<file path="src/rtl/color_uart_reporter_if.sv">
// Signal bundle between the colour-detection side and the UART reporter.
// The master drives the colour code; the slave (the reporter) drives everything else.
interface color_uart_reporter_if;
  logic [1:0] color;
  logic       tx;
  logic       busy;
  logic [1:0] stable_color;
  logic [2:0] fifo_count;
  logic       overflow;
  logic [1:0] dbg_state;

  // No valid/ready pair here: color is sampled every clock. Events pass through an
  // internal FIFO that accepts a push when not full or when a pop happens in the same
  // cycle. An event is popped only while the TX FSM is in IDLE and the count is non-zero.
  modport master (output color,
                  input  tx, busy, stable_color, fifo_count, overflow, dbg_state);
  modport slave  (input  color,
                  output tx, busy, stable_color, fifo_count, overflow, dbg_state);
endinterface

</file>
<file path="src/rtl/color_uart_reporter.sv">
// Debounces a 2-bit colour code, queues each newly stable colour as an event, and
// reports every event over UART 8N1 as an ASCII letter followed by LF.
module color_uart_reporter #(
  parameter int STABLE_CYCLES = 1000,
  parameter int CLKS_PER_BIT  = 104,
  parameter int FIFO_DEPTH    = 4
) (
  input  logic clk_1MHz,
  input  logic reset,
  color_uart_reporter_if.slave bus
);
  localparam int CW = $clog2(STABLE_CYCLES + 1);
  localparam int BW = $clog2(CLKS_PER_BIT);
  localparam int PW = (FIFO_DEPTH > 1) ? $clog2(FIFO_DEPTH) : 1;
  localparam logic [CW-1:0] CNT_MAX  = CW'(STABLE_CYCLES);
  localparam logic [BW-1:0] BAUD_MAX = BW'(CLKS_PER_BIT - 1);
  localparam logic [2:0]    FULL     = 3'(FIFO_DEPTH);

  typedef enum logic [1:0] {IDLE, START, DATA, STOP} tx_state_e;

  function automatic logic [7:0] letter(input logic [1:0] c);
    case (c)
      2'd1:    letter = 8'h52;
      2'd2:    letter = 8'h47;
      2'd3:    letter = 8'h42;
      default: letter = 8'h00;
    endcase
  endfunction

  logic [1:0]    cand_q, cand_d;
  logic [CW-1:0] cnt_q, cnt_d;
  logic [1:0]    stable_q, stable_d;
  logic [1:0]    mem_q [FIFO_DEPTH];
  logic [1:0]    mem_d [FIFO_DEPTH];
  logic [PW-1:0] wr_ptr_q, wr_ptr_d, rd_ptr_q, rd_ptr_d;
  logic [2:0]    count_q, count_d;
  logic          ovf_q, ovf_d;
  tx_state_e     state_q, state_d;
  logic [BW-1:0] baud_q, baud_d;
  logic [2:0]    bit_idx_q, bit_idx_d;
  logic          byte_idx_q, byte_idx_d;
  logic [7:0]    shreg_q, shreg_d;
  logic          tx_q, tx_d;
  logic          busy_q, busy_d;
  logic          push, push_ok, pop;

  always_comb begin
    cand_d     = cand_q;
    cnt_d      = cnt_q;
    stable_d   = stable_q;
    mem_d      = mem_q;
    wr_ptr_d   = wr_ptr_q;
    rd_ptr_d   = rd_ptr_q;
    count_d    = count_q;
    ovf_d      = ovf_q;
    state_d    = state_q;
    baud_d     = baud_q;
    bit_idx_d  = bit_idx_q;
    byte_idx_d = byte_idx_q;
    shreg_d    = shreg_q;
    push       = 1'b0;

    if (bus.color != cand_q) begin
      cand_d = bus.color;
      cnt_d  = CW'(1);
    end else if (cnt_q != CNT_MAX) begin
      cnt_d = cnt_q + 1'b1;
      // Only the edge that reaches the threshold can change stable_color.
      if (cnt_q == CNT_MAX - CW'(1) && cand_q != stable_q) begin
        stable_d = cand_q;
        push     = (cand_q != 2'd0);
      end
    end

    pop     = (state_q == IDLE) && (count_q != 3'd0);
    push_ok = push && ((count_q != FULL) || pop);
    if (push && !push_ok) ovf_d = 1'b1;
    if (push_ok) begin
      mem_d[wr_ptr_q] = cand_q;
      wr_ptr_d        = wr_ptr_q + 1'b1;
    end
    if (pop) rd_ptr_d = rd_ptr_q + 1'b1;
    case ({push_ok, pop})
      2'b10:   count_d = count_q + 3'd1;
      2'b01:   count_d = count_q - 3'd1;
      default: count_d = count_q;
    endcase

    case (state_q)
      IDLE: begin
        if (pop) begin
          shreg_d    = letter(mem_q[rd_ptr_q]);
          byte_idx_d = 1'b0;
          baud_d     = '0;
          state_d    = START;
        end
      end
      START: begin
        if (baud_q == BAUD_MAX) begin
          baud_d    = '0;
          bit_idx_d = 3'd0;
          state_d   = DATA;
        end else baud_d = baud_q + 1'b1;
      end
      DATA: begin
        if (baud_q == BAUD_MAX) begin
          baud_d = '0;
          if (bit_idx_q == 3'd7) state_d = STOP;
          else bit_idx_d = bit_idx_q + 3'd1;
        end else baud_d = baud_q + 1'b1;
      end
      default: begin
        if (baud_q == BAUD_MAX) begin
          baud_d = '0;
          if (!byte_idx_q) begin
            shreg_d    = 8'h0A;
            byte_idx_d = 1'b1;
            state_d    = START;
          end else state_d = IDLE;
        end else baud_d = baud_q + 1'b1;
      end
    endcase

    // tx and busy follow the current state one clock later, so both start together.
    case (state_q)
      START:   tx_d = 1'b0;
      DATA:    tx_d = shreg_q[bit_idx_q];
      default: tx_d = 1'b1;
    endcase
    busy_d = (state_q != IDLE);
  end

  always_ff @(posedge clk_1MHz) begin
    if (reset) begin
      cand_q     <= 2'd0;
      cnt_q      <= '0;
      stable_q   <= 2'd0;
      for (int i = 0; i < FIFO_DEPTH; i++) mem_q[i] <= 2'd0;
      wr_ptr_q   <= '0;
      rd_ptr_q   <= '0;
      count_q    <= 3'd0;
      ovf_q      <= 1'b0;
      state_q    <= IDLE;
      baud_q     <= '0;
      bit_idx_q  <= 3'd0;
      byte_idx_q <= 1'b0;
      shreg_q    <= 8'h00;
      tx_q       <= 1'b1;
      busy_q     <= 1'b0;
    end else begin
      cand_q     <= cand_d;
      cnt_q      <= cnt_d;
      stable_q   <= stable_d;
      mem_q      <= mem_d;
      wr_ptr_q   <= wr_ptr_d;
      rd_ptr_q   <= rd_ptr_d;
      count_q    <= count_d;
      ovf_q      <= ovf_d;
      state_q    <= state_d;
      baud_q     <= baud_d;
      bit_idx_q  <= bit_idx_d;
      byte_idx_q <= byte_idx_d;
      shreg_q    <= shreg_d;
      tx_q       <= tx_d;
      busy_q     <= busy_d;
    end
  end

  assign bus.tx           = tx_q;
  assign bus.busy         = busy_q;
  assign bus.stable_color = stable_q;
  assign bus.fifo_count   = count_q;
  assign bus.overflow     = ovf_q;
  assign bus.dbg_state    = state_q;
endmodule
</file>
<file path="src/flat_wrapper.sv">
// flat-port wrapper written by rule: the top's interface ports become plain ports
module color_uart_reporter_flat 
#(
  parameter int STABLE_CYCLES = 1000,
  parameter int CLKS_PER_BIT  = 104,
  parameter int FIFO_DEPTH    = 4
)
  (clk_1MHz, reset, bus_color, bus_tx, bus_busy, bus_stable_color, bus_fifo_count, bus_overflow, bus_dbg_state);
  color_uart_reporter_if bus_i ();
  input  logic clk_1MHz;
  input  logic reset;
  input wire logic [$bits(bus_i.color)-1:0] bus_color;
  output wire logic [$bits(bus_i.tx)-1:0] bus_tx;
  output wire logic [$bits(bus_i.busy)-1:0] bus_busy;
  output wire logic [$bits(bus_i.stable_color)-1:0] bus_stable_color;
  output wire logic [$bits(bus_i.fifo_count)-1:0] bus_fifo_count;
  output wire logic [$bits(bus_i.overflow)-1:0] bus_overflow;
  output wire logic [$bits(bus_i.dbg_state)-1:0] bus_dbg_state;
  assign bus_i.color = bus_color;
  assign bus_tx = bus_i.tx;
  assign bus_busy = bus_i.busy;
  assign bus_stable_color = bus_i.stable_color;
  assign bus_fifo_count = bus_i.fifo_count;
  assign bus_overflow = bus_i.overflow;
  assign bus_dbg_state = bus_i.dbg_state;
  color_uart_reporter #(.STABLE_CYCLES(STABLE_CYCLES), .CLKS_PER_BIT(CLKS_PER_BIT), .FIFO_DEPTH(FIFO_DEPTH)) u_core (.clk_1MHz(clk_1MHz), .reset(reset), .bus(bus_i));
endmodule
</file>
<file path="config.mk">
export PLATFORM = asap7
export DESIGN_NAME = color_uart_reporter_flat
export DESIGN_NICKNAME = d
export VERILOG_FILES = /design/src/rtl/color_uart_reporter_if.sv /design/src/rtl/color_uart_reporter.sv /design/src/flat_wrapper.sv
export SDC_FILE = /design/constraint.sdc
export NUM_CORES = 1
export LEC_CHECK = 0
export BUFFER_PORTS_ARGS = -buffer_cell BUFx2_ASAP7_75t_R
export CAP_MARGIN = 5
export CORE_ASPECT_RATIO = 1.4
export CORE_MARGIN = 1
export CORE_UTILIZATION = 46
export CORNER = BC
export CTS_BUF_LIST = BUFx16f_ASAP7_75t_R
export CTS_CLUSTER_DIAMETER = 15
export DETAILED_ROUTE_END_ITERATION = 8
export SETUP_SLACK_MARGIN = 2.0
export SYNTH_ARGS = -nofsm -noshare
export SYNTH_HDL_FRONTEND = slang
export SYNTH_SLANG_ARGS = --single-unit
</file>
<file path="constraint.sdc">
# times in ps, capacitances in fF
create_clock -name clk_1MHz -period 250 [get_ports clk_1MHz]
set_clock_uncertainty 5 [all_clocks]
set_input_delay 62.5 -clock clk_1MHz [delete_from_list [all_inputs] [get_ports clk_1MHz]]
set_output_delay 62.5 -clock clk_1MHz [all_outputs]
set_load 10 [all_outputs]
</file>
==> summary.json, run 1 <==
{
  "result_of_the_run": {"value": "finished clean"},
  "ir_worst_vdd": {"value": 6693, "unit": "µV"},
  "hp-class": {"value": "register to register"},
  "timing.critical_path.to_type": {"value": "register"},
  "cts_htree_levels": {"value": 2},
  "cts_tree": {"value": "done"},
  "drtAntennaViolNets": {"value": 0},
  "globalplace.congestion": {"value": 0.5265},
  "finalCriticalPeriod": {"value": 228.4, "unit": "ps"},
  "grt_start_max_net_pins": {"value": 32},
  "area_delta_synth_final": {"value": 13.39, "unit": "%"},
  "combinational_group_share_of_total_power": {"value": 30.7, "unit": "%"},
  "numCtsBuffers": {"value": 5},
  "post_route_wl": {"value": 591, "unit": "µm"},
  "dominantRegCellSynth": {"value": "DFFHQNx1"},
  "core-area": {"value": 76.46, "unit": "µm²"},
  "detail_route.first_pass.iterations": {"value": 3},
  "post-cts-setup-buffer-count": {"value": 0},
  "setup.worst_path.class": {"value": "register to register"},
  "worst-slew-pin-transition": {"value": 63.58, "unit": "ps"},
  "num_rows": {"value": 38},
  "final_core_utilization": {"value": 53.93, "unit": "%"},
  "worst_skew_pair.late_latency": {"value": 33, "unit": "ps"},
  "synth_seq_area_share": {"value": 40.10, "unit": "%"},
  "finalSetupViolations": {"value": 0},
  "internal_power": {"value": 655.5, "unit": "µW"},
  "grt_overflow": {"value": 0},
  "clk_pin_slew_worst_paths": {"value": 10, "unit": "ps"},
  "final_slew_violations": {"value": 0},
  "netlist_instances": {"value": 287},
  "syn_area": {"value": 36.36, "unit": "µm²"},
  "cellPowerDensity": {"value": 23630, "unit": "mW/mm²"},
  "numPortBuffers": {"value": 13},
  "postSynth.asyncResetShare": {"value": 0, "unit": "%"},
  "cp-start-kind": {"value": "register"},
  "synth_top_cell_area_share": {"value": 40.10, "unit": "%"},
  "num_antenna_cells": {"value": 0},
  "final_layout_size_suffix_gt1_share": {"value": 31.80, "unit": "%"},
  "dr.first_iter.drc_count": {"value": 44},
  "yosys.cell_types.count": {"value": 28},
  "starting_density": {"value": 47.56, "unit": "%"},
  "finalHoldViolCount": {"value": 0},
  "critical_path_peak_fanout": {"value": 8},
  "cts-root-to-sink-buffers": {"value": 2},
  "ios": {"value": 14},
  "ctsResizeCount": {"value": 0},
  "route.detailed.drc": {"value": 0},
  "cts.sink_count": {"value": 50},
  "wire_length_of_the_first_global_routing_pass": {"value": 976, "unit": "µm"},
  "avgSynthCellArea": {"value": 0.1267, "unit": "µm²"},
  "timing.critical_path.arrival": {"value": 246, "unit": "ps"},
  "switching_share": {"value": 32.71, "unit": "%"},
  "synth_commonest_cells": {"value": "DFFHQNx1 (50), INVx1 (35), NAND2x1 (31)"},
  "rsz_0062_raised_after_global_routing": {"value": "false"},
  "fp.dieW": {"value": 9.514, "unit": "µm"},
  "die_height": {"value": 12.52, "unit": "µm"},
  "timing.max_cap.violations": {"value": 0},
  "p_sw": {"value": 318.6, "unit": "µW"},
  "synth_largest_area_cell": {"value": "DFFHQNx1"},
  "postSynthRegisterBits": {"value": 50},
  "fin_nets": {"value": 309},
  "detailed_place_hpwl": {"value": 428.1, "unit": "µm"},
  "finalCritPeriodShare": {"value": 91.36, "unit": "%"},
  "cts.hold.buffers_added": {"value": 0},
  "vias": {"value": 2339},
  "synth.yosys.warnings": {"value": 1},
  "cts_root_buffer": {"value": "BUFx16f"},
  "fin_tns_setup": {"value": 0, "unit": "ps"},
  "slew_headroom": {"value": 80.13, "unit": "%"},
  "worst_ep_required_time": {"value": 268, "unit": "ps"},
  "syn-num-nets": {"value": 291},
  "first_global_vias": {"value": 2337},
  "fin_hold_ws": {"value": 39.13, "unit": "ps"},
  "fillers": {"value": 452},
  "top_achievable_clock_speed": {"value": 4378, "unit": "MHz"},
  "avgViaCountPerCell": {"value": 6.139},
  "die-area": {"value": 119.1, "unit": "µm²"},
  "synthMostInstantiatedCell": {"value": "DFFHQNx1"},
  "synth_top_cells_by_area": {"value": "DFFHQNx1 (40%), NAND2x1 (7.5%), OA211x2 (6.1%), AND2x2 (4.6%), OR3x1 (4.6%)"},
  "p_seq_share": {"value": 38.6, "unit": "%"},
  "drt-wirelength-per-cell": {"value": 1.551, "unit": "µm"},
  "static_leakage": {"value": 26.80, "unit": "nW"},
  "gr-usage-all-layers": {"value": 6.496, "unit": "%"},
  "share_clk_of_total_power": {"value": 30.7, "unit": "%"}
}
[cell type report]
cell class / instances / area [µm²] / area share (%)
Inverter: 35 / 1.531 / 3.713
Sequential cell: 50 / 14.58 / 35.36
Timing Repair Buffer: 23 / 1.881 / 4.562
Clock inverter: 2 / 0.1166 / 0.2829
Clock buffer: 5 / 1.604 / 3.890
Multi-Input combinational cell: 190 / 19.30 / 46.82
Tap cell: 76 / 2.216 / 5.375
[flip-flops by register name, indices dropped and copies added, names as in the netlist]
signal and count:
u_core.baud_q 7, u_core.cand_q 2, u_core.bit_idx_q 3, u_core.shreg_q 5, u_core.wr_ptr_q 2, u_core.bus.fifo_count 3, u_core.byte_idx_q 1, u_core.mem_q 8
u_core.bus.tx 1, u_core.bus.busy 1, u_core.bus.stable_color 2, u_core.bus.dbg_state 2, u_core.cnt_q 10, u_core.bus.overflow 1, u_core.rd_ptr_q 2
[layout by cell type, fill, tap and decap left out, types with 5 or more instances in the layout]
cell type	count
AND2x2	19
AND3x1	16
AO21x1	10
BUFx16f	5
BUFx2	13
BUFx3	9
DFFHQNx1	50
INVx1	35
NAND2x1	31
NOR2x1	11
OA211x2	19
OA21x2	10
OAI21x1	9
OR3x1	19
OR4x1	10
XOR2x2	6
[worst paths after layout]
kind | from | endpoint | slack, ps | cells after the start
hold / removal | u_core.bit_idx_q[2] | u_core.bit_idx_q[2] | 39 | 1
hold reg to reg | u_core.bit_idx_q[2] | u_core.bit_idx_q[2] | 39 | 1
setup reg to reg | u_core.cnt_q[8] | u_core.bus.fifo_count[2] | 22 | 7
setup / recovery | u_core.cnt_q[8] | u_core.bus.fifo_count[2] | 22 | 7
[cell families (layout without fill, tap and decap cells)]
| logic type | Yosys count | count (layout) | share of synthesized area, % |
|---|---|---|---|
| XOR/XNOR | 9 | 9 | 3.970 |
| AO/OA/AOI/OAI | 57 | 57 | 17.48 |
| buffers and inverters | 47 | 65 | 6.816 |
| AND/OR/NAND/NOR | 124 | 124 | 31.64 |
| flip-flops | 50 | 50 | 40.10 |
[power groups by stage]
stage          Clock [mW]  Sequential [mW]  Combinational (mW)
5_1_grt             0.312            0.377               0.311
6_report            0.299            0.376               0.299
4_1_cts             0.303            0.376               0.301
2_1_floorplan           0            0.370               0.276
3_3_place_gp            0            0.384               0.299
3_5_place_dp            0            0.384               0.300
[stage by stage]
stage / total power, mW / area [µm²] / std cells / setup WS, ps
5_1_grt: 0.9999 / 41.23 / 381 / 16.09
6_report: 0.9742 / 41.23 / 381 / 21.60
3_5_place_dp: 0.6834 / 39.51 / 374 / 7.181
3_3_place_gp: 0.6830 / 39.51 / 374 / 8.739
4_1_cts: 0.9796 / 41.23 / 381 / 23.37
2_1_floorplan: 0.6460 / 36.36 / 287 / 13.88
[routing by layer]
metal  track usage, %  wire [µm]  up-vias
M7                  0          0        -
M6                  0          0        0
M5              2.271         14        0
M4              2.024         25       14
M3              15.10        314       63
M2              11.97        236     1252
M1                  -          -     1010
[critical path: stages, from the launching register on]
cell      delay (ps)
DFFHQNx1          43
OR4x1             28
OR3x1             30
OR4x1             35
BUFx6f            19
OR3x1             24
NAND2x1            9
AND4x1            23
(Power assumes the default switching activity.)
==> run 2, diff against run 1 <==
- CORE_UTILIZATION: 46 -> 50
- PLACE_DENSITY: default -> 0.68
==> summary.json, run 2 (same netlist as run 1, synthesis figures left out) <==
{
  "p_seq_share": {"value": 38.4, "unit": "%"},
  "cts_htree_levels": {"value": 2},
  "die_height": {"value": 12.09, "unit": "µm"},
  "p_sw": {"value": 318.9, "unit": "µW"},
  "cts.sink_count": {"value": 50},
  "internal_power": {"value": 656.6, "unit": "µW"},
  "clk_pin_slew_worst_paths": {"value": 10, "unit": "ps"},
  "globalRoute.busiestLayer": {"value": "M3"},
  "area_delta_synth_final": {"value": 13.59, "unit": "%"},
  "timing.max_cap.violations": {"value": 0},
  "cp-start-kind": {"value": "register"},
  "cellPowerDensity": {"value": 23620, "unit": "mW/mm²"},
  "share_clk_of_total_power": {"value": 31.0, "unit": "%"},
  "dr.first_iter.drc_count": {"value": 60},
  "ios": {"value": 14},
  "numCtsBuffers": {"value": 5},
  "total_power": {"value": 975.6, "unit": "µW"},
  "wire_length_of_the_first_global_routing_pass": {"value": 980, "unit": "µm"},
  "m2_usage": {"value": 13.36, "unit": "%"},
  "fp.dieW": {"value": 9.207, "unit": "µm"},
  "grt_start_max_net_pins": {"value": 32},
  "top_achievable_clock_speed": {"value": 4385, "unit": "MHz"},
  "first_global_vias": {"value": 2330},
  "post_route_wl": {"value": 573, "unit": "µm"},
  "critical-path-slowest-cell": {"value": "DFFHQNx1"},
  "path_buf_inv": {"value": 1},
  "worst_skew_pair.late_latency": {"value": 33, "unit": "ps"},
  "fin_tns_setup": {"value": 0, "unit": "ps"},
  "numPortBuffers": {"value": 13},
  "detailed_place_hpwl": {"value": 414.8, "unit": "µm"},
  "worst_path_dominant_cell_family": {"value": "simple AND/OR/NAND/NOR gates"},
  "final_layout_size_suffix_gt1_share": {"value": 31.92, "unit": "%"},
  "worst_ep_required_time": {"value": 268, "unit": "ps"},
  "largest_register_ff_count": {"value": 10},
  "m3_global_route_usage": {"value": 15.12, "unit": "%"},
  "timing.critical_path.arrival": {"value": 246, "unit": "ps"},
  "hp-class": {"value": "input port to register"},
  "timing.critical_path.to_type": {"value": "register"},
  "grt_util_m4": {"value": 2.028, "unit": "%"},
  "result_of_the_run": {"value": "finished clean"},
  "detail_route.first_pass.iterations": {"value": 3},
  "reg_top3": {"value": "u_core.cnt_q x10, u_core.mem_q x8, u_core.baud_q x7"},
  "final_common_cell": {"value": "DFFHQNx1"},
  "finalCritPeriodShare": {"value": 91.21, "unit": "%"},
  "finalHoldViolCount": {"value": 0},
  "final_slew_violations": {"value": 0},
  "cts_tree": {"value": "done"},
  "grt_overflow": {"value": 0},
  "drt-wirelength-per-cell": {"value": 1.504, "unit": "µm"},
  "drtAntennaViolNets": {"value": 0},
  "registers.top_by_ff_count": {"value": "u_core.cnt_q"},
  "avgViaCountPerCell": {"value": 6.283},
  "rsz_0062_raised_after_global_routing": {"value": "false"},
  "die-area": {"value": 111.3, "unit": "µm²"},
  "mostFrequentLayoutCells": {"value": "DFFHQNx1 (50), INVx1 (36), NAND2x1 (31)"},
  "core-area": {"value": 71.21, "unit": "µm²"},
  "cp_slowest_stage_delay": {"value": 43, "unit": "ps"},
  "final_core_utilization": {"value": 58.01, "unit": "%"},
  "fin_nets": {"value": 310},
  "static_leakage": {"value": 26.91, "unit": "nW"},
  "critical_path_peak_fanout": {"value": 8},
  "num_rows": {"value": 37},
  "combinational_group_share_of_total_power": {"value": 30.5, "unit": "%"},
  "cts.hold.buffers_added": {"value": 0},
  "worst-slew-pin-transition": {"value": 63.77, "unit": "ps"},
  "ir_worst_vdd": {"value": 7330, "unit": "µV"},
  "post-cts-setup-buffer-count": {"value": 0},
  "starting_density": {"value": 51.07, "unit": "%"},
  "vias": {"value": 2394},
  "num_antenna_cells": {"value": 0},
  "cts-root-to-sink-buffers": {"value": 2},
  "slew_headroom": {"value": 80.07, "unit": "%"},
  "finalCriticalPeriod": {"value": 228.0, "unit": "ps"},
  "globalplace.congestion": {"value": 0.5128},
  "critical_path_cell_sequence": {"value": "OR4x1, OR3x1, OR4x1, BUFx6f, OR3x1, NAND2x1, AND4x1"},
  "route.detailed.drc": {"value": 0},
  "gr-usage-all-layers": {"value": 6.725, "unit": "%"},
  "cts_root_buffer": {"value": "BUFx16f"},
  "setup.worst_path.class": {"value": "register to register"},
  "finalSetupViolations": {"value": 0},
  "ctsResizeCount": {"value": 0},
  "switching_share": {"value": 32.69, "unit": "%"}
}
## run 2: cell count changes in the layout (fill, tap and decap cells not counted)
cell / before / now
BUFx3: 9 / 10
INVx1: 35 / 36
## run 2: cell type report
cell class	instances	area, µm²
clock buffers	5	1.604
flip-flops and latches	50	14.58
repair buffers	24	1.968
inverters	35	1.531
clock inverters	3	0.1604
fillers	401	29.90
well taps	74	2.158
multi-input cells	190	19.30
## run 2: metal layers
metal	wire length (µm)	up-vias
M5	11	0
M4	26	15
M6	0	0
M1	-	1013
M3	311	62
M7	0	-
M2	223	1304
## run 2: worst reg2reg max path, stage delays in order, from the launching register on
cell and delay (ps):
DFFHQNx1 43, OR4x1 29, OR3x1 30, OR4x1 36, BUFx6f 19, OR3x1 25
NAND2x1 9, AND4x1 23
## run 2: metrics by stage
step           std cells  hold WS, ps  worst slack, ps  cell area (µm²)
2_1_floorplan        287        36.53            13.88            36.36
3_3_place_gp         373        39.21            12.63            39.54
3_5_place_dp         373        39.34            10.98            39.54
4_1_cts              381        39.69            22.04            41.31
5_1_grt              381        38.41            17.39            41.31
6_report             381        39.56            21.97            41.31
## run 2: power by group through the flow
stage	logic [mW]	clock network (mW)	registers (mW)
finish	0.298	0.303	0.375
floorplan	0.276	0	0.370
CTS	0.299	0.306	0.376
global placement	0.297	0	0.384
global route	0.312	0.316	0.376
detailed placement	0.299	0	0.384
## run 2: path summary, 6_finish.rpt
check	startpoint	to	slack, ps	cells past startpoint
hold reg to reg	u_core.bit_idx_q[2]	u_core.bit_idx_q[2]	40	1
setup / recovery	u_core.cnt_q[8]	u_core.bus.fifo_count[2]	22	7
hold / removal	bus_color[1]	u_core.cand_q[1]	40	2
setup reg to reg	u_core.cnt_q[8]	u_core.bus.fifo_count[2]	22	7
==> run 3, diff against run 2 <==
- CORE_UTILIZATION: 50 -> 59
- PLACE_DENSITY: 0.68 -> 0.78
==> summary.json, run 3 (same netlist as run 1, synthesis figures left out) <==
{
  "ios": {"value": 14},
  "vias": {"value": 2421},
  "fin_nets": {"value": 311},
  "sequential_cell_area": {"value": 14.58, "unit": "µm²"},
  "fin_tns_setup": {"value": 0, "unit": "ps"},
  "cts_tree": {"value": "done"},
  "num_antenna_cells": {"value": 0},
  "avgViaCountPerCell": {"value": 6.439},
  "cts_root_buffer": {"value": "BUFx16f"},
  "top_achievable_clock_speed": {"value": 4419, "unit": "MHz"},
  "p_seq_share": {"value": 37.0, "unit": "%"},
  "die_height": {"value": 11.29, "unit": "µm"},
  "min_delay_path_depth": {"value": 2},
  "share_clk_of_total_power": {"value": 33.5, "unit": "%"},
  "ff2ff_setup_slack": {"value": 24, "unit": "ps"},
  "finalCritPeriodShare": {"value": 90.52, "unit": "%"},
  "finalHoldViolCount": {"value": 0},
  "critical_path_peak_fanout": {"value": 8},
  "cts_htree_levels": {"value": 2},
  "slew_headroom": {"value": 80.72, "unit": "%"},
  "critical_path_cell_sequence": {"value": "OR4x1, OR3x1, OR4x1, BUFx3, OR3x1, NAND2x1, AND4x1"},
  "rr_startpoint": {"value": "u_core.cnt_q[8]"},
  "detail_route.first_pass.iterations": {"value": 4},
  "ctsResizeCount": {"value": 0},
  "timing.critical_path.arrival": {"value": 244, "unit": "ps"},
  "core-area": {"value": 60.48, "unit": "µm²"},
  "cellPowerDensity": {"value": 24450, "unit": "mW/mm²"},
  "cts.sink_count": {"value": 50},
  "multi_input_gate_area": {"value": 19.30, "unit": "µm²"},
  "detailed_place_hpwl": {"value": 423.2, "unit": "µm"},
  "dr_wl_m3": {"value": 330, "unit": "µm"},
  "numPortBuffers": {"value": 13},
  "reg_top3": {"value": "u_core.cnt_q x10, u_core.mem_q x8, u_core.baud_q x7"},
  "cts-root-to-sink-buffers": {"value": 2},
  "static_leakage": {"value": 27.22, "unit": "nW"},
  "internal_power": {"value": 691.9, "unit": "µW"},
  "cts.hold.buffers_added": {"value": 0},
  "fin_hold_ws": {"value": 39.72, "unit": "ps"},
  "fp.dieW": {"value": 8.634, "unit": "µm"},
  "min_delay_worst_endpoint": {"value": "u_core.cand_q[1]"},
  "timing.max_cap.violations": {"value": 0},
  "num_rows": {"value": 34},
  "cp_slowest_stage_delay": {"value": 42, "unit": "ps"},
  "route.layer.m2.wl": {"value": 200, "unit": "µm"},
  "grt_start_max_net_pins": {"value": 32},
  "crit_path_start": {"value": "u_core.cnt_q[8]"},
  "worst_skew_pair.late_latency": {"value": 32, "unit": "ps"},
  "timing.critical_path.to_type": {"value": "register"},
  "result_of_the_run": {"value": "finished clean"},
  "setup.worst_path.class": {"value": "register to register"},
  "worst-slew-pin-transition": {"value": 61.70, "unit": "ps"},
  "finalSetupViolations": {"value": 0},
  "drtAntennaViolNets": {"value": 0},
  "route.detailed.drc": {"value": 0},
  "post_route_wl": {"value": 567, "unit": "µm"},
  "worst_ep_required_time": {"value": 268, "unit": "ps"},
  "post-cts-setup-buffer-count": {"value": 0},
  "cp-start-kind": {"value": "register"},
  "final_slew_violations": {"value": 0},
  "ir_worst_vdd": {"value": 6925, "unit": "µV"},
  "final_common_cell": {"value": "DFFHQNx1"},
  "starting_density": {"value": 60.13, "unit": "%"},
  "fillers": {"value": 333},
  "registers.top_by_ff_count": {"value": "u_core.cnt_q"},
  "mostFrequentLayoutCells": {"value": "DFFHQNx1 (50), INVx1 (35), NAND2x1 (31)"},
  "critical-path-slowest-cell": {"value": "DFFHQNx1"},
  "switching_share": {"value": 31.69, "unit": "%"},
  "crit-reg2reg-capture": {"value": "u_core.bus.fifo_count[2]"},
  "area_delta_synth_final": {"value": 13.95, "unit": "%"},
  "r2r.worst_path.cells": {"value": 7},
  "min-delay-start": {"value": "bus_color[1]"},
  "final_layout_size_suffix_gt1_share": {"value": 32.47, "unit": "%"},
  "grt_overflow": {"value": 0},
  "combinational_group_share_of_total_power": {"value": 29.5, "unit": "%"},
  "largest_register_ff_count": {"value": 10},
  "first_global_vias": {"value": 2402},
  "drt-wirelength-per-cell": {"value": 1.508, "unit": "µm"},
  "die-area": {"value": 97.46, "unit": "µm²"},
  "clk_pin_slew_worst_paths": {"value": 10, "unit": "ps"},
  "dr.first_iter.drc_count": {"value": 44},
  "dr_wl_m4": {"value": 25, "unit": "µm"},
  "finalCriticalPeriod": {"value": 226.3, "unit": "ps"},
  "rsz_0062_raised_after_global_routing": {"value": "false"},
  "globalplace.congestion": {"value": 0.5630},
  "hp-class": {"value": "input port to register"},
  "wire_length_of_the_first_global_routing_pass": {"value": 983, "unit": "µm"},
  "p_sw": {"value": 321.0, "unit": "µW"},
  "gr-usage-all-layers": {"value": 7.695, "unit": "%"},
  "numCtsBuffers": {"value": 5}
}
==> run 3: cell types whose count changed in the layout (fill, tap and decap cells not counted) <==
cell,previous run,this run
BUFx3,10,12
BUFx16f,5,6
BUFx6f,1,0
INVx1,36,35
==> run 3: routing by layer <==
layer | up-vias | part of all wire (%) | track usage [%]
M7 | - | 0 | 0
M6 | 0 | 0 | 0
M5 | 0 | 1.9 | 1.959
M4 | 13 | 4.4 | 1.961
M3 | 70 | 58 | 19.04
M2 | 1323 | 35 | 13.82
M1 | 1015 | - | -
==> run 3: worst max path at each step <==
stage                                    end  slack [ps]  depth (start not counted)
floorplan                    u_core.mem_q[1]          14                          7
global placement    u_core.bus.fifo_count[2]          11                          8
detailed placement  u_core.bus.fifo_count[2]           9                          8
CTS                 u_core.bus.fifo_count[2]          23                          7
global route        u_core.bus.fifo_count[2]          16                          7
finish              u_core.bus.fifo_count[2]          24                          7
==> run 3: final cells by class <==
cell class              count  area share, %
clock inverters             2         0.2815
repair buffers             25          4.821
clock buffers               6          4.645
flip-flops and latches     50          35.19
multi-input cells         190          46.59
inverters                  35          3.695
well taps                  68          4.785
==> run 3: worst max-delay path, delay by kind of cell (launching register included) <==
family	cells	cell delay, ps
and+or+nand+nor	6	147
DFF	1	42
buffers and inverters	1	22
==> run 3: through the flow <==
step                      util (%)  setup slack (ps)  total power, mW  std cells  instance area (µm²)
after floorplan                  -             13.88           0.6460        287                36.36
after global placement       65.14             10.98           0.6808        368                39.40
after detailed placement     65.14             9.320           0.6828        368                39.40
after CTS                    68.51             22.53            1.016        376                41.44
after global routing         68.51             15.76            1.038        376                41.44
final                        68.51             23.70            1.013        376                41.44
==> run 3: power groups by stage <==
stage / Clock, mW / Sequential (mW) / Combinational [mW]
finish: 0.339 / 0.375 / 0.298
global route: 0.349 / 0.377 / 0.312
CTS: 0.341 / 0.376 / 0.300
detailed placement: 0 / 0.384 / 0.299
global placement: 0 / 0.383 / 0.297
floorplan: 0 / 0.370 / 0.276
